==> src/rtl/microcode_sequencer.sv <==
// Microcode sequencer: streams a boot image into the microcode store, then walks
// microcode at {opcode, uop_count} and decodes each word into datapath controls.
module microcode_sequencer #(
    parameter int          BOOT_ENABLE = 1,
    parameter logic [11:0] BOOT_LAST   = 12'd4095
) (
    input  logic        CLK,
    input  logic        RST,
    input  logic        BOOT_VALID,
    input  logic [7:0]  BOOT_BYTE,
    output logic        BOOT_READY,
    output logic [11:0] BOOTSTRAP_ADDR,
    output logic [7:0]  BOOTSTRAP_DATA,
    output logic        BOOTSTRAP_N_WE,
    output logic        N_BOOTED,
    output logic [10:0] MC_ADDR,
    input  logic [31:0] MC_WORD,
    input  logic [31:0] OPWORD,
    input  logic        STALL,
    output logic [5:0]  CTRL_DATA,
    output logic [1:0]  REG_SEL,
    output logic [2:0]  OUT_PLANE,
    output logic [2:0]  IN_PLANE,
    output logic        MISC,
    output logic [3:0]  MISC2
);

    typedef enum logic [1:0] {
        ST_LOAD  = 2'd0,
        ST_WRITE = 2'd1,
        ST_RUN   = 2'd2
    } state_e;

    // Layout of the low 19 bits of a microcode word; bits [31:19] are unused.
    typedef struct packed {
        logic [3:0] misc2;
        logic       misc;
        logic [2:0] in_plane;
        logic [2:0] out_plane;
        logic [1:0] reg_sel;
        logic [5:0] ctrl_data;
    } uop_fields_t;

    localparam state_e     RESET_STATE   = (BOOT_ENABLE != 0) ? ST_LOAD : ST_RUN;
    localparam logic       RESET_BOOTED  = (BOOT_ENABLE != 0) ? 1'b1 : 1'b0;
    localparam logic [2:0] IN_PLANE_OPLD = 3'd6;

    state_e      state_q, state_d;
    logic [11:0] boot_addr_q, boot_addr_d;
    logic [7:0]  boot_data_q, boot_data_d;
    logic        n_booted_q, n_booted_d;
    logic [5:0]  opcode_q, opcode_d;
    logic [4:0]  uop_count_q, uop_count_d;

    uop_fields_t raw_fields;
    uop_fields_t out_fields;
    logic        run_active;

    assign raw_fields = uop_fields_t'(MC_WORD[18:0]);
    assign run_active = (state_q == ST_RUN) && !STALL;

    // NOTE: every always_comb target gets a default first, so no path infers a latch.
    always_comb begin
        state_d     = state_q;
        boot_addr_d = boot_addr_q;
        boot_data_d = boot_data_q;
        opcode_d    = opcode_q;
        uop_count_d = uop_count_q;

        case (state_q)
            ST_LOAD: begin
                opcode_d    = '0;
                uop_count_d = '0;
                if (BOOT_VALID) begin
                    boot_data_d = BOOT_BYTE;
                    state_d     = ST_WRITE;
                end
            end
            ST_WRITE: begin
                opcode_d    = '0;
                uop_count_d = '0;
                if (boot_addr_q == BOOT_LAST) begin
                    state_d = ST_RUN;
                end else begin
                    boot_addr_d = boot_addr_q + 12'd1;
                    state_d     = ST_LOAD;
                end
            end
            ST_RUN: begin
                if (!STALL) begin
                    // Counter reset and opcode load are independent; both may fire together.
                    uop_count_d = raw_fields.misc ? 5'd0 : uop_count_q + 5'd1;
                    if (raw_fields.in_plane == IN_PLANE_OPLD) begin
                        opcode_d = raw_fields.misc2[0] ? raw_fields.ctrl_data : OPWORD[31:26];
                    end
                end
            end
            default: begin
                state_d     = RESET_STATE;
                opcode_d    = '0;
                uop_count_d = '0;
            end
        endcase

        n_booted_d = (state_d != ST_RUN);
    end

    // NOTE: sequential state uses non-blocking assignments so all registers update together.
    always_ff @(posedge CLK) begin
        if (RST) begin
            state_q     <= RESET_STATE;
            boot_addr_q <= '0;
            boot_data_q <= '0;
            n_booted_q  <= RESET_BOOTED;
            opcode_q    <= '0;
            uop_count_q <= '0;
        end else begin
            state_q     <= state_d;
            boot_addr_q <= boot_addr_d;
            boot_data_q <= boot_data_d;
            n_booted_q  <= n_booted_d;
            opcode_q    <= opcode_d;
            uop_count_q <= uop_count_d;
        end
    end

    // Stalled or not running: zero every control so no datapath write is repeated.
    assign out_fields = run_active ? raw_fields : '0;

    assign CTRL_DATA = out_fields.ctrl_data;
    assign REG_SEL   = out_fields.reg_sel;
    assign OUT_PLANE = out_fields.out_plane;
    assign IN_PLANE  = out_fields.in_plane;
    assign MISC      = out_fields.misc;
    assign MISC2     = out_fields.misc2;

    assign BOOT_READY     = (state_q == ST_LOAD);
    assign BOOTSTRAP_N_WE = (state_q != ST_WRITE);
    assign BOOTSTRAP_ADDR = boot_addr_q;
    assign BOOTSTRAP_DATA = boot_data_q;
    assign N_BOOTED       = n_booted_q;
    assign MC_ADDR        = {opcode_q, uop_count_q};

endmodule

==> config.mk <==
export PLATFORM = ihp-sg13g2
export DESIGN_NAME = microcode_sequencer
export DESIGN_NICKNAME = d
export VERILOG_FILES = /design/src/rtl/microcode_sequencer.sv
export SDC_FILE = /design/constraint.sdc
export NUM_CORES = 1
export LEC_CHECK = 0
export BUFFER_PORTS_ARGS = -buffer_cell sg13g2_buf_2
export CAP_MARGIN = 20
export CORE_MARGIN = 20
export CORE_UTILIZATION = 44
export DETAILED_ROUTE_END_ITERATION = 6
export PLACE_DENSITY = 0.9
export SYNTH_ARGS = -nofsm -noshare
export SYNTH_HDL_FRONTEND = slang
export SYNTH_SLANG_ARGS = --single-unit
export TNS_END_PERCENT = 5
==> constraint.sdc <==
create_clock -name CLK -period 1.3 [get_ports CLK]
set_clock_uncertainty 0.2 [all_clocks]
set_input_delay 0.065 -clock CLK [delete_from_list [all_inputs] [get_ports CLK]]
set_output_delay 0.065 -clock CLK [all_outputs]
set_load 0.005 [all_outputs]
==> ihp-sg13g2_excerpts/config.mk <==
# Excerpt of ihp-sg13g2/config.mk
# The design's config.mk overrides what is set with ?=.
export DONT_USE_CELLS += \
sg13g2_lgcp_1 \
sg13g2_sighold \
sg13g2_slgcp_1 \
sg13g2_dfrbp_2
export IO_PLACER_V ?= Metal2
export IO_PLACER_H ?= Metal3
export CORE_MARGIN ?= 17.5
export PLACE_DENSITY ?= 0.65
export MIN_ROUTING_LAYER    ?= Metal2
export MAX_ROUTING_LAYER    ?= Metal5
==> ihp-sg13g2_excerpts/tech.lef <==
# Excerpt of ihp-sg13g2/lef/sg13g2_tech.lef
LAYER Metal1
  TYPE ROUTING ;
  DIRECTION HORIZONTAL ;
  PITCH 0.42 ;
  WIDTH 0.16 ;
END Metal1
LAYER Metal2
  TYPE ROUTING ;
  DIRECTION VERTICAL ;
  PITCH 0.48 ;
  WIDTH 0.20 ;
END Metal2
LAYER Metal3
  TYPE ROUTING ;
  DIRECTION HORIZONTAL ;
  PITCH 0.42 ;
  WIDTH 0.20 ;
END Metal3
LAYER Metal4
  TYPE ROUTING ;
  DIRECTION VERTICAL ;
  PITCH 0.48 ;
  WIDTH 0.20 ;
END Metal4
LAYER Metal5
  TYPE ROUTING ;
  DIRECTION HORIZONTAL ;
  PITCH 0.42 ;
  WIDTH 0.20 ;
END Metal5
# Excerpt of ihp-sg13g2/lef/sg13g2_stdcell.lef
SITE CoreSite
  CLASS CORE ;
  SIZE 0.48 BY 3.78 ;
END CoreSite
==> ihp-sg13g2_excerpts/setRC.tcl <==
# Excerpt of ihp-sg13g2/setRC.tcl
# Resistance in kohm and capacitance in pF, per um of wire. Final timing uses extracted values instead.
set_layer_rc -layer Metal2 -resistance 2.53519E-03 -capacitance 1.69121E-04
set_layer_rc -layer Metal3 -resistance 1.54329E-03 -capacitance 1.82832E-04
set_layer_rc -layer Metal4 -resistance 6.31424E-04 -capacitance 1.66454E-04
set_layer_rc -layer Metal5 -resistance 6.84051E-04 -capacitance 8.57431E-05
set_wire_rc -signal -resistance 2.07259E-03 -capacitance 1.73072E-04
set_wire_rc -clock -resistance 2.48603E-03 -capacitance 1.44812E-04
==> ihp-sg13g2_excerpts/cells.lib <==
/* An excerpt, not the whole library; the values are those that the flow read. It holds, for a
   selection of cell families, the type with the most total area after synthesis (run 1). It also
   covers part of the worst setup path after synthesis (run 1). Some of that path's arcs have their
   delay table, in full. Other cells, attributes and tables are omitted. */
/* ihp-sg13g2/lib/sg13g2_stdcell_typ_1p20V_25C.lib */
library (sg13g2_stdcell_typ_1p20V_25C) {
  delay_model : table_lookup;
  capacitive_load_unit (1,pf);
  leakage_power_unit : "1pW";
  time_unit : "1ns";
  voltage_unit : "1V";
  nom_temperature : 25;
  nom_voltage : 1.2;
  operating_conditions (sg13g2_stdcell_typ_1p20V_25C) {
    process : 1;
    temperature : 25;
    voltage : 1.2;
  }
  lu_table_template (TIMING_DELAY_7x7ds1) {
    variable_1 : input_net_transition;
    variable_2 : total_output_net_capacitance;
  }
  cell (sg13g2_and2_1) {
    area : 9.072;
    cell_leakage_power : 137.61;
    pin (X) {
      direction : "output";
      function : "(A*B)";
    }
    pin (A) {
      direction : "input";
      capacitance : 0.00254256;
    }
    pin (B) {
      direction : "input";
      capacitance : 0.00253612;
    }
  }
  cell (sg13g2_dfrbpq_1) {
    area : 48.9888;
    cell_leakage_power : 510.516;
    pin (Q) {
      direction : "output";
      function : "IQ";
      timing () {
        related_pin : "CLK";
        timing_sense : non_unate;
        timing_type : rising_edge;
        cell_rise (TIMING_DELAY_7x7ds1) {
          index_1 ("0.0186, 0.0966, 0.174, 0.3294, 0.6408, 1.263, 2.5074");
          index_2 ("0.001, 0.0234, 0.039, 0.0648, 0.108, 0.18, 0.3");
          values ( \
            "0.156312, 0.221556, 0.264872, 0.336742, 0.456284, 0.655461, 0.98727", \
            "0.193883, 0.259702, 0.303134, 0.374646, 0.494267, 0.693571, 1.02603", \
            "0.219552, 0.28525, 0.328671, 0.400172, 0.519756, 0.718981, 1.05283", \
            "0.258003, 0.323679, 0.367198, 0.438686, 0.558207, 0.75734, 1.0894", \
            "0.313349, 0.378983, 0.422406, 0.494019, 0.613563, 0.812697, 1.14462", \
            "0.389671, 0.455303, 0.498808, 0.570266, 0.689911, 0.889149, 1.22102", \
            "0.492522, 0.55849, 0.601935, 0.673454, 0.793027, 0.992345, 1.32417" \
          );
        }
      }
    }
    pin (CLK) {
      direction : "input";
      capacitance : 0.00276968;
    }
    pin (D) {
      direction : "input";
      capacitance : 0.00141962;
    }
    pin (RESET_B) {
      direction : "input";
      capacitance : 0.00508666;
    }
    ff (IQ,IQN) {
      clear : "RESET_B'";
      clocked_on : "CLK";
      next_state : "D";
    }
  }
  cell (sg13g2_mux2_1) {
    area : 18.144;
    cell_leakage_power : 246.339;
    pin (X) {
      direction : "output";
      function : "(!S*A0)+(S*A1)";
    }
    pin (A0) {
      direction : "input";
      capacitance : 0.00278055;
    }
    pin (A1) {
      direction : "input";
      capacitance : 0.00288461;
    }
    pin (S) {
      direction : "input";
      capacitance : 0.00505031;
    }
  }
  cell (sg13g2_nand2_1) {
    area : 7.2576;
    cell_leakage_power : 81.2456;
    pin (Y) {
      direction : "output";
      function : "!(A*B)";
    }
    pin (A) {
      direction : "input";
      capacitance : 0.00288593;
    }
    pin (B) {
      direction : "input";
      capacitance : 0.00297812;
    }
  }
  cell (sg13g2_or2_1) {
    area : 9.072;
    pin (X) {
      direction : "output";
      function : "(A+B)";
      timing () {
        related_pin : "A";
        timing_sense : positive_unate;
        timing_type : combinational;
        cell_fall (TIMING_DELAY_7x7ds1) {
          index_1 ("0.0186, 0.0966, 0.174, 0.3294, 0.6408, 1.263, 2.5074");
          index_2 ("0.001, 0.0234, 0.039, 0.0648, 0.108, 0.18, 0.3");
          values ( \
            "0.0927283, 0.157376, 0.193404, 0.251186, 0.347438, 0.507274, 0.773598", \
            "0.122088, 0.187558, 0.223618, 0.281505, 0.377676, 0.537585, 0.803749", \
            "0.142595, 0.209748, 0.246085, 0.304107, 0.400403, 0.56034, 0.826462", \
            "0.172335, 0.242905, 0.279786, 0.338107, 0.434607, 0.594686, 0.861024", \
            "0.213307, 0.291009, 0.328787, 0.387454, 0.484162, 0.64445, 0.910705", \
            "0.26711, 0.357022, 0.396859, 0.456482, 0.553222, 0.713341, 0.979829", \
            "0.336375, 0.446058, 0.490839, 0.553883, 0.653295, 0.813734, 1.08136" \
          );
        }
      }
    }
    pin (A) {
      direction : "input";
      capacitance : 0.00246875;
    }
    pin (B) {
      direction : "input";
      capacitance : 0.00229712;
    }
  }
}
; ---- The excerpt's cells in the synthesized netlist (run 1)
[synth_cell_usage]
columns = cell_type, count, total_area_um2
row1 = dfrbpq_1, 34, 1665.6
row2 = mux2_1, 15, 272.2
row3 = and2_1, 24, 217.7
row4 = nand2_1, 21, 152.4
row5 = or2_1, 1, 9.1
row6 = types not in the excerpt (21), 97, 892.7
row7 = total, 192, 3209.7

; ---- Worst setup path after synthesis (run 1), arc by arc
; No wires, ideal clock.
[synth_launch]
kind = reg-to-reg
launch_clk_at_ns = 0.0000
[synth_arcs]
columns = cell_type, pins, edge_in_out, input_transition_ns, fanout, load_pF, cell_delay_ns, out_arrival_ns
row1 = dfrbpq_1, CLK to Q, rise to rise, 0.0000, 4, 0.0145, 0.1865, 0.1865
row2 = nand3b_1, C to Y, rise to fall, 0.0689, 6, 0.0193, 0.1907, 0.3772
row3 = or2_1, A to X, fall to fall, 0.1834, 1, 0.0036, 0.1520, 0.5292
row4 = buf_4, A to X, fall to fall, 0.0326, 7, 0.0224, 0.0840, 0.6132
row5 = nor3_1, C to Y, fall to rise, 0.0323, 1, 0.0051, 0.0963, 0.7095
row6 = mux2_1, S to X, rise to fall, 0.1063, 1, 0.0014, 0.1759, 0.8854
[synth_path_end]
t_arrival_ns = 0.8854
required_time_ns = 0.9782
path_slack_ns = 0.0928

==> flow_metrics.py, run 1 <==
metrics = {
    "power": {
        "p_leak_nw": 162,
        "peakVddDrop_mv": 11.4,
        "p_per_area_nw_per_um2": 450,
        "p_total_w": 0.00210,
    },
    "critical_path": {
        "timing.rr.start": "BOOTSTRAP_ADDR[7]$_SDFFE_PP0P_",
        "cp-startpoint": "BOOTSTRAP_ADDR[7]$_SDFFE_PP0P_",
        "rr_worst_depth": 5,
        "crit_fanout": 5,
        "cp.arrival_ns": 1.13,
        "critical_path_class": "reg -> reg",
        "cp-start-kind": "flop",
        "worstPathRequired_ns": 1.20,
        "cp-end-kind": "flop",
    },
    "synth": {
        "synthTopCellsByArea": "dfrbpq_1 52%, mux2_1 8.5%, and2_1 6.8%",
        "avgSynthCellArea_um2": 16.7,
        "netlist_instances": 192,
        "yosysMostFrequentCell": "dfrbpq_1",
        "synth_top_area_share_pct": 51.9,
        "ys_seq_area_share_pct": 51.9,
        "syn_area_um2": 3210,
        "ys_types": 26,
        "yosys.area.top_type": "dfrbpq_1",
        "yosys_warnings": 1,
        "synth_seq_cells": 34,
        "synthFlopType": "dfrbpq_1",
        "synthTopCellsByCount": "34 x dfrbpq_1, 24 x and2_1, 21 x nand2_1",
    },
    "worst_hold_path": {
        "min_path_type": "in -> reg",
        "worstHoldStart": "OPWORD[31]",
        "holdPathStages": 4,
    },
    "finish": {
        "layout.nets": 422,
        "layoutNonFillerInstCount": 350,
        "final_util_pct": 69.2,
        "drive_gt1_share_pct": 31.1,
        "n_antenna_cell": 0,
        "area_delta_synth_final_pct": 45.5,
    },
    "floorplan": {
        "die_height_um": 125,
        "die_w_um": 125,
        "row_count": 21,
        "coreArea_um2": 6740,
        "start_util_pct": 47.6,
        "dieArea_um2": 15700,
        "io_pins": 129,
        "tap-cell-count": 0,
    },
    "grt": {
        "grt_max_degree": 9,
        "grt_use_total_pct": 6.68,
        "grt_pass1_vias": 1743,
        "gr-total-overflow": 0,
        "antenna_found_initial": 0,
        "grt_pass1_wl_um": 11500,
    },
    "timing": {
        "report.final.slew_viol_count": 0,
        "worstMarginPinSlew_ns": 0.251,
        "slew_headroom_pct": 90.0,
        "tns_ns": 0,
        "drv_fanout": 0,
        "period_needed_ns": 1.23,
        "finalHoldViolCount": 0,
        "grt_setup_unrepaired": "yes",
        "max_freq_mhz": 812,
        "final.period_utilization_pct": 94.8,
        "setup_violations": 0,
        "holdWs_ns": 0.0211,
    },
    "detailed_routing": {
        "drc": 0,
        "drt_iter0_markers": 87,
        "vias_per_cell": 4.89,
        "firstDrtPassIters": 4,
        "wl_per_cell_um": 22.0,
        "wl_um": 7710,
        "via_count": 1711,
        "ant_nets": 0,
    },
    "placement": {
        "io_buffers": 89,
        "dp_hpwl_um": 6210,
        "dp.cells": 323,
        "place.gp.congestion": 0.602,
    },
    "clock_tree": {
        "insertion_delay_ns": 0.22,
        "clk_pin_slew_ns": 0.04,
        "cts_tree": "done",
        "clk_path_buf_depth": 2,
        "clock-root-buffer": "buf_4",
        "cts-buffers-inserted": 9,
        "clock_sinks": 34,
        "h-tree-depth": 3,
    },
    "outcome": {
        "outcome": "complete, no violations",
    },
    "run": {
        "cap_violations": 0,
    },
}
cells in the final DEF, fill, tap and decap left out, types with 9 or more instances in the layout:
cell,n
dfrbpq_1,34
mux2_1,15
o21ai_1,9
nand2_1,21
buf_1,14
dlygate4sd3_1,11
and2_1,24
nor3_1,9
nor2_1,15
buf_4,9
tiehi,34
buf_2,92
a21oi_1,15
inv_1,18
cells by family (layout without fill, tap and decap cells):
family | count (synthesis) | in the layout | synth area share [%]
AND/OR/NAND/NOR | 95 | 95 | 26.7
flip-flops | 34 | 34 | 51.9
AO/OA/AOI/OAI | 24 | 24 | 6.78
buffers and inverters | 19 | 144 | 4.07
multiplexers | 15 | 15 | 8.48
XOR/XNOR | 4 | 4 | 1.81
other | 1 | 34 | 0.226
worst paths after layout:
kind | end | slack, ns
setup / recovery | BOOTSTRAP_ADDR[10]$_SDFFE_PP0P_ | 0.07
hold / removal | opcode_q[5]$_SDFFE_PP0P_ | 0.02
setup reg to reg | BOOTSTRAP_ADDR[10]$_SDFFE_PP0P_ | 0.07
hold reg to reg | BOOTSTRAP_DATA[6]$_SDFFE_PP0P_ | 0.10
through the flow:
step           area (um^2)  worst slack, ns
2_1_floorplan         3450           0.0928
3_3_place_gp          4310            0.121
3_5_place_dp          4310           0.0841
4_1_cts               4660          0.00211
5_1_grt               4670          -0.0258
6_report              4670           0.0678
worst max-delay path, stage by stage, from the launching register on:
cell	delay, ns
dfrbpq_1	0.23
nand4_1	0.13
buf_1	0.14
nor3_2	0.18
and4_1	0.20
nor3_1	0.04
power by group:
group	total [W]	switching, W	internal [W]
combinational	0.000147	0.0000670	0.0000802
sequential	0.00144	0.00000701	0.00143
clock	0.000516	0.000249	0.000267
total	0.00210	0.000323	0.00178
timing repair:
action | in CTS | in global routing
setup buffers | 1 | 0
resized for setup | 1 | 4
setup endpoints to repair | 16 | 22
hold buffers | 11 | 0
cloned | 0 | 0
endpoints found under the hold margin | 15 | 0
metal layers:
layer | up-vias | global-route usage [%] | wire length [um]
Metal1 | 939 | - | -
Metal2 | 758 | 16.5 | 3960
Metal3 | 14 | 10.9 | 3690
Metal4 | 0 | 0 | 50
Metal5 | - | 0 | 0
cell type report:
type                            count  area [um^2]
Timing Repair Buffer              117         1120
Clock inverter                      6         32.7
Inverter                           12         65.3
Sequential cell                    34         1670
Tie cell                           34          247
Multi-Input combinational cell    138         1410
Fill cell                         317         2070
Clock buffer                        9          131
state kept, by name (all words and copies together) (netlist names):
register and cells:
uop_count_q 5, state_q 2, N_BOOTED 1, opcode_q 6
BOOTSTRAP_ADDR 12, BOOTSTRAP_DATA 8
Power figures use the tool's default switching activity.
==> inputs of run 2 (changes only) <==
--- a/config.mk
+++ b/config.mk
@@ -8,9 +8,9 @@
 export BUFFER_PORTS_ARGS = -buffer_cell sg13g2_buf_2
 export CAP_MARGIN = 20
 export CORE_MARGIN = 20
-export CORE_UTILIZATION = 44
+export CORE_UTILIZATION = 40
 export DETAILED_ROUTE_END_ITERATION = 6
-export PLACE_DENSITY = 0.9
+export PLACE_DENSITY = 0.83
 export SYNTH_ARGS = -nofsm -noshare
 export SYNTH_HDL_FRONTEND = slang
 export SYNTH_SLANG_ARGS = --single-unit
==> flow_metrics.py, run 2 (synthesized netlist as in run 1, its figures left out) <==
metrics = {
    "floorplan": {
        "tap-cell-count": 0,
        "dieArea_um2": 16800,
        "io_pins": 129,
        "coreArea_um2": 7420,
        "die_w_um": 130,
        "die_height_um": 130,
        "row_count": 22,
        "start_util_pct": 43.2,
    },
    "detailed_routing": {
        "wl_per_cell_um": 22.0,
        "routed-wl-metal3_um": 3920,
        "drc": 0,
        "via_count": 1649,
        "drt-metal2-wl_um": 3700,
        "drt_iter0_markers": 39,
        "wl_um": 7690,
        "firstDrtPassIters": 4,
        "wl_metal4_um": 78,
        "ant_nets": 0,
        "vias_per_cell": 4.71,
    },
    "finish": {
        "mostFrequentLayoutCell": "buf_2",
        "largest_reg_flops": 12,
        "n_antenna_cell": 0,
        "most-common-layout-cells": "91 x buf_2, 34 x dfrbpq_1, 34 x tiehi",
        "layout.nets": 422,
        "area_delta_synth_final_pct": 45.3,
        "drive_gt1_share_pct": 30.6,
    },
    "critical_path": {
        "timing.rr.end": "BOOTSTRAP_ADDR[7]$_SDFFE_PP0P_",
        "cp-start-kind": "flop",
        "worstPathRequired_ns": 1.20,
        "timing.rr.start": "BOOTSTRAP_ADDR[2]$_SDFFE_PP0P_",
        "critical_path_class": "reg -> reg",
        "cp.arrival_ns": 1.14,
        "reg2reg_slack_ns": 0.06,
        "crit_fanout": 7,
        "cp-end-kind": "flop",
        "rr_worst_depth": 4,
    },
    "timing": {
        "worstMarginPinSlew_ns": 0.237,
        "setup_violations": 0,
        "holdWs_ns": 0.0198,
        "grt_setup_unrepaired": "no",
        "max_freq_mhz": 805,
        "slew_headroom_pct": 90.5,
        "finalHoldViolCount": 0,
        "period_needed_ns": 1.24,
        "drv_fanout": 0,
        "tns_ns": 0,
        "report.final.slew_viol_count": 0,
        "fin_ws_ns": 0.0581,
        "final.period_utilization_pct": 95.5,
    },
    "grt": {
        "grt_pass1_vias": 1718,
        "grt_pass1_wl_um": 11300,
        "grt_max_degree": 9,
        "grt_use_total_pct": 6.28,
        "grtUsagemetal3_pct": 10.7,
        "antenna_found_initial": 0,
        "gr-max-usage-layer": "Metal2",
        "metal4_usage_pct": 0,
        "grtUsagemetal2_pct": 14.9,
        "gr-total-overflow": 0,
    },
    "clock_tree": {
        "cts_tree": "done",
        "cts-buffers-inserted": 9,
        "clock-root-buffer": "buf_4",
        "clk_path_buf_depth": 2,
        "clock_sinks": 34,
        "h-tree-depth": 3,
        "clk_pin_slew_ns": 0.04,
        "insertion_delay_ns": 0.22,
    },
    "power": {
        "peakVddDrop_mv": 4.23,
        "p_per_area_nw_per_um2": 451,
        "p_total_w": 0.00210,
        "p_leak_nw": 197,
    },
    "worst_hold_path": {
        "worstHoldStart": "OPWORD[30]",
        "min_path_type": "in -> reg",
        "holdPathStages": 4,
        "min_to": "opcode_q[4]$_SDFFE_PP0P_",
    },
    "placement": {
        "dp_hpwl_um": 6160,
        "place.gp.congestion": 0.547,
        "place_ws_ns": 0.0504,
        "io_buffers": 89,
    },
    "outcome": {
        "outcome": "complete, no violations",
    },
    "run": {
        "cap_violations": 0,
    },
}
==> run 2: changes by cell type in the layout (fill, tap and decap cells not counted) <==
cell      previous run  this run
buf_2               92        91
nand2b_1             1         2
buf_1               14        15
nand2b_2             1         0
==> run 2: through the flow <==
| stage | utilization [%] | instance area (um^2) | instances |
|---|---|---|---|
| 5_1_grt | 62.8 | 4660 | 350 |
| 3_5_place_dp | 58.0 | 4310 | 323 |
| 4_1_cts | 62.7 | 4660 | 350 |
| 2_1_floorplan | - | 3450 | 225 |
| 3_3_place_gp | 58.0 | 4310 | 323 |
| 6_report | 62.8 | 4660 | 350 |
==> run 2: cell type report <==
cell class              count  area, um^2
inverters                  12        65.3
fillers                   400        2760
clock inverters             6        32.7
flip-flops and latches     34        1670
repair buffers            117        1110
tie cells                  34         247
clock buffers               9         131
multi-input cells         138        1410
==> run 2: repair_timing <==
| action | in CTS | in global routing |
|---|---|---|
| endpoints found under the setup margin | 16 | 20 |
| hold endpoints to repair | 15 | 0 |
| hold buffers | 11 | 0 |
| resized for setup | 0 | 3 |
| pin swaps | 0 | 2 |
| setup buffers | 1 | 0 |
==> run 2: per-layer routing <==
layer   up-vias  part of all wire [%]
Metal1      941                     -
Metal2      692                    48
Metal3       16                    51
Metal4        0                   1.0
Metal5        -                     0
==> run 2: power by group <==
group          internal, W  switching (W)
logic            0.0000797      0.0000649
registers          0.00143     0.00000699
clock network     0.000267       0.000255
total              0.00178       0.000327
==> run 2: worst max path at each step <==
stage,startpoint,end,slack [ns]
after CTS,state_q[0]$_SDFF_PP0_,CTRL_DATA[0],0.03
after detailed placement,BOOTSTRAP_ADDR[0]$_SDFFE_PP0P_,BOOTSTRAP_ADDR[6]$_SDFFE_PP0P_,0.05
after floorplan,BOOTSTRAP_ADDR[0]$_SDFFE_PP0P_,BOOTSTRAP_ADDR[6]$_SDFFE_PP0P_,0.09
after global placement,BOOTSTRAP_ADDR[2]$_SDFFE_PP0P_,BOOTSTRAP_ADDR[6]$_SDFFE_PP0P_,0.1
after global routing,state_q[0]$_SDFF_PP0_,CTRL_DATA[0],0.0002
final,BOOTSTRAP_ADDR[2]$_SDFFE_PP0P_,BOOTSTRAP_ADDR[7]$_SDFFE_PP0P_,0.06
==> run 2: worst max-delay path, cell delays in order (launching register included) <==
cell and delay, ns:
dfrbpq_1 0.22, nand4_1 0.17, or2_2 0.23, nor3_1 0.12, mux2_1 0.18
==> inputs of run 3 (changes only) <==
--- a/config.mk
+++ b/config.mk
@@ -6,11 +6,12 @@
 export NUM_CORES = 1
 export LEC_CHECK = 0
 export BUFFER_PORTS_ARGS = -buffer_cell sg13g2_buf_2
-export CAP_MARGIN = 20
 export CORE_MARGIN = 20
 export CORE_UTILIZATION = 40
 export DETAILED_ROUTE_END_ITERATION = 6
+export MAX_ROUTING_LAYER = Metal4
 export PLACE_DENSITY = 0.83
+export RECOVER_POWER = 25
 export SYNTH_ARGS = -nofsm -noshare
 export SYNTH_HDL_FRONTEND = slang
 export SYNTH_SLANG_ARGS = --single-unit
==> flow_metrics.py, run 3 (synthesized netlist as in run 1, its figures left out) <==
metrics = {
    "outcome": {
        "outcome": "complete, no violations",
    },
    "grt": {
        "gr-total-overflow": 0,
        "grt_max_degree": 9,
        "grt_pass1_vias": 1738,
        "antenna_found_initial": 0,
        "grt_pass1_wl_um": 11300,
        "grt_use_total_pct": 8.73,
    },
    "finish": {
        "mostFrequentLayoutCell": "buf_2",
        "drive_gt1_share_pct": 24.9,
        "most-common-layout-cells": "71 x buf_2, 35 x buf_1, 34 x dfrbpq_1, 34 x tiehi, 24 x and2_1",
        "final_util_pct": 62.3,
        "largest_reg_flops": 12,
        "area_delta_synth_final_pct": 44.1,
        "n_antenna_cell": 0,
        "design_area_um2": 4630,
        "layout.nets": 422,
    },
    "detailed_routing": {
        "drt_iter0_markers": 37,
        "vias_per_cell": 4.80,
        "ant_nets": 0,
        "wl_per_cell_um": 21.9,
        "drc": 0,
        "firstDrtPassIters": 4,
        "wl_um": 7670,
        "via_count": 1679,
    },
    "clock_tree": {
        "clock-root-buffer": "buf_4",
        "cts-buffers-inserted": 9,
        "h-tree-depth": 3,
        "clock_sinks": 34,
        "clk_pin_slew_ns": 0.04,
        "cts_tree": "done",
        "clk_path_buf_depth": 2,
        "insertion_delay_ns": 0.22,
    },
    "timing": {
        "report.final.slew_viol_count": 0,
        "grt_setup_unrepaired": "no",
        "period_needed_ns": 1.24,
        "setup_violations": 0,
        "final.period_utilization_pct": 95.5,
        "slew_headroom_pct": 91.0,
        "drv_fanout": 0,
        "tns_ns": 0,
        "finalHoldViolCount": 0,
        "worstMarginPinSlew_ns": 0.226,
        "max_freq_mhz": 806,
    },
    "critical_path": {
        "crit_fanout": 7,
        "cp.arrival_ns": 1.14,
        "critical_path_class": "reg -> reg",
        "cp-start-kind": "flop",
        "worstPathRequired_ns": 1.20,
        "slowest_stage": "or2_2",
        "critPathTopFamily": "simple AND/OR/NAND/NOR gates",
        "cp_cell_sequence": "nand4_1, or2_2, nor3_1, mux2_1",
        "crit_buf_inv": 0,
        "slowest_delay_ns": 0.23,
        "cp-end-kind": "flop",
    },
    "power": {
        "p_total_w": 0.00210,
        "peakVddDrop_mv": 4.29,
        "p_leak_nw": 197,
        "p_per_area_nw_per_um2": 453,
    },
    "floorplan": {
        "io_pins": 129,
        "tap-cell-count": 0,
        "coreArea_um2": 7420,
        "row_count": 22,
        "die_w_um": 130,
        "start_util_pct": 43.2,
        "die_height_um": 130,
        "dieArea_um2": 16800,
    },
    "placement": {
        "place_area_um2": 4310,
        "place.gp.congestion": 0.680,
        "io_buffers": 89,
        "dp_hpwl_um": 6160,
    },
    "run": {
        "cap_violations": 0,
    },
    "worst_hold_path": {
        "min_path_type": "in -> reg",
    },
}
## run 3: worst paths after layout
kind / start / slack (ns) / endpoint / cells after the start
hold / removal: OPWORD[30] / 0.02 / opcode_q[4]$_SDFFE_PP0P_ / 4
setup reg to reg: BOOTSTRAP_ADDR[2]$_SDFFE_PP0P_ / 0.06 / BOOTSTRAP_ADDR[7]$_SDFFE_PP0P_ / 4
setup / recovery: BOOTSTRAP_ADDR[2]$_SDFFE_PP0P_ / 0.06 / BOOTSTRAP_ADDR[7]$_SDFFE_PP0P_ / 4
hold reg to reg: BOOTSTRAP_DATA[2]$_SDFFE_PP0P_ / 0.10 / BOOTSTRAP_DATA[2]$_SDFFE_PP0P_ / 2
## run 3: area by class of cell
cell class,instances,area (um^2)
clock buffers,9,131
multi-input cells,138,1410
clock inverters,6,32.7
flip-flops and latches,34,1670
inverters,12,65.3
repair buffers,117,1080
fillers,409,2800
tie cells,34,247
## run 3: report_power, final
group          internal [W]  switching, W
registers           0.00143    0.00000676
clock network      0.000267      0.000252
logic             0.0000770     0.0000646
## run 3: metrics by stage
| step | instances | hold slack [ns] | worst slack (ns) |
|---|---|---|---|
| after floorplan | 225 | -0.0292 | 0.0928 |
| after global placement | 323 | 0.0361 | 0.0965 |
| after detailed placement | 323 | 0.0391 | 0.0504 |
| after CTS | 350 | 0.0124 | 0.0344 |
| after global routing | 350 | 0.00594 | 0.000153 |
| final | 350 | 0.0191 | 0.0586 |
## run 3: what timing repair did
action / CTS / global route
gates resized for setup: 0 / 3
pin swaps: 0 / 2
setup buffers: 1 / 0
hold endpoints to repair: 15 / 0
hold buffers: 11 / 0
endpoints found under the setup margin: 16 / 20
## run 3: per-layer routing
| metal | global-route usage, % | share of wire [%] | wire [um] | vias to the layer above |
|---|---|---|---|---|
| Metal2 | 14.9 | 48 | 3660 | 720 |
| Metal5 | - | 0 | 0 | - |
| Metal4 | 0 | 0.99 | 76 | 0 |
| Metal1 | - | - | - | 942 |
| Metal3 | 10.7 | 51 | 3930 | 17 |
## run 3: worst register-to-register path, stage by stage, from the launching register on
cell      delay (ns)
dfrbpq_1        0.22
nand4_1         0.17
or2_2           0.23
nor3_1          0.12
mux2_1          0.18
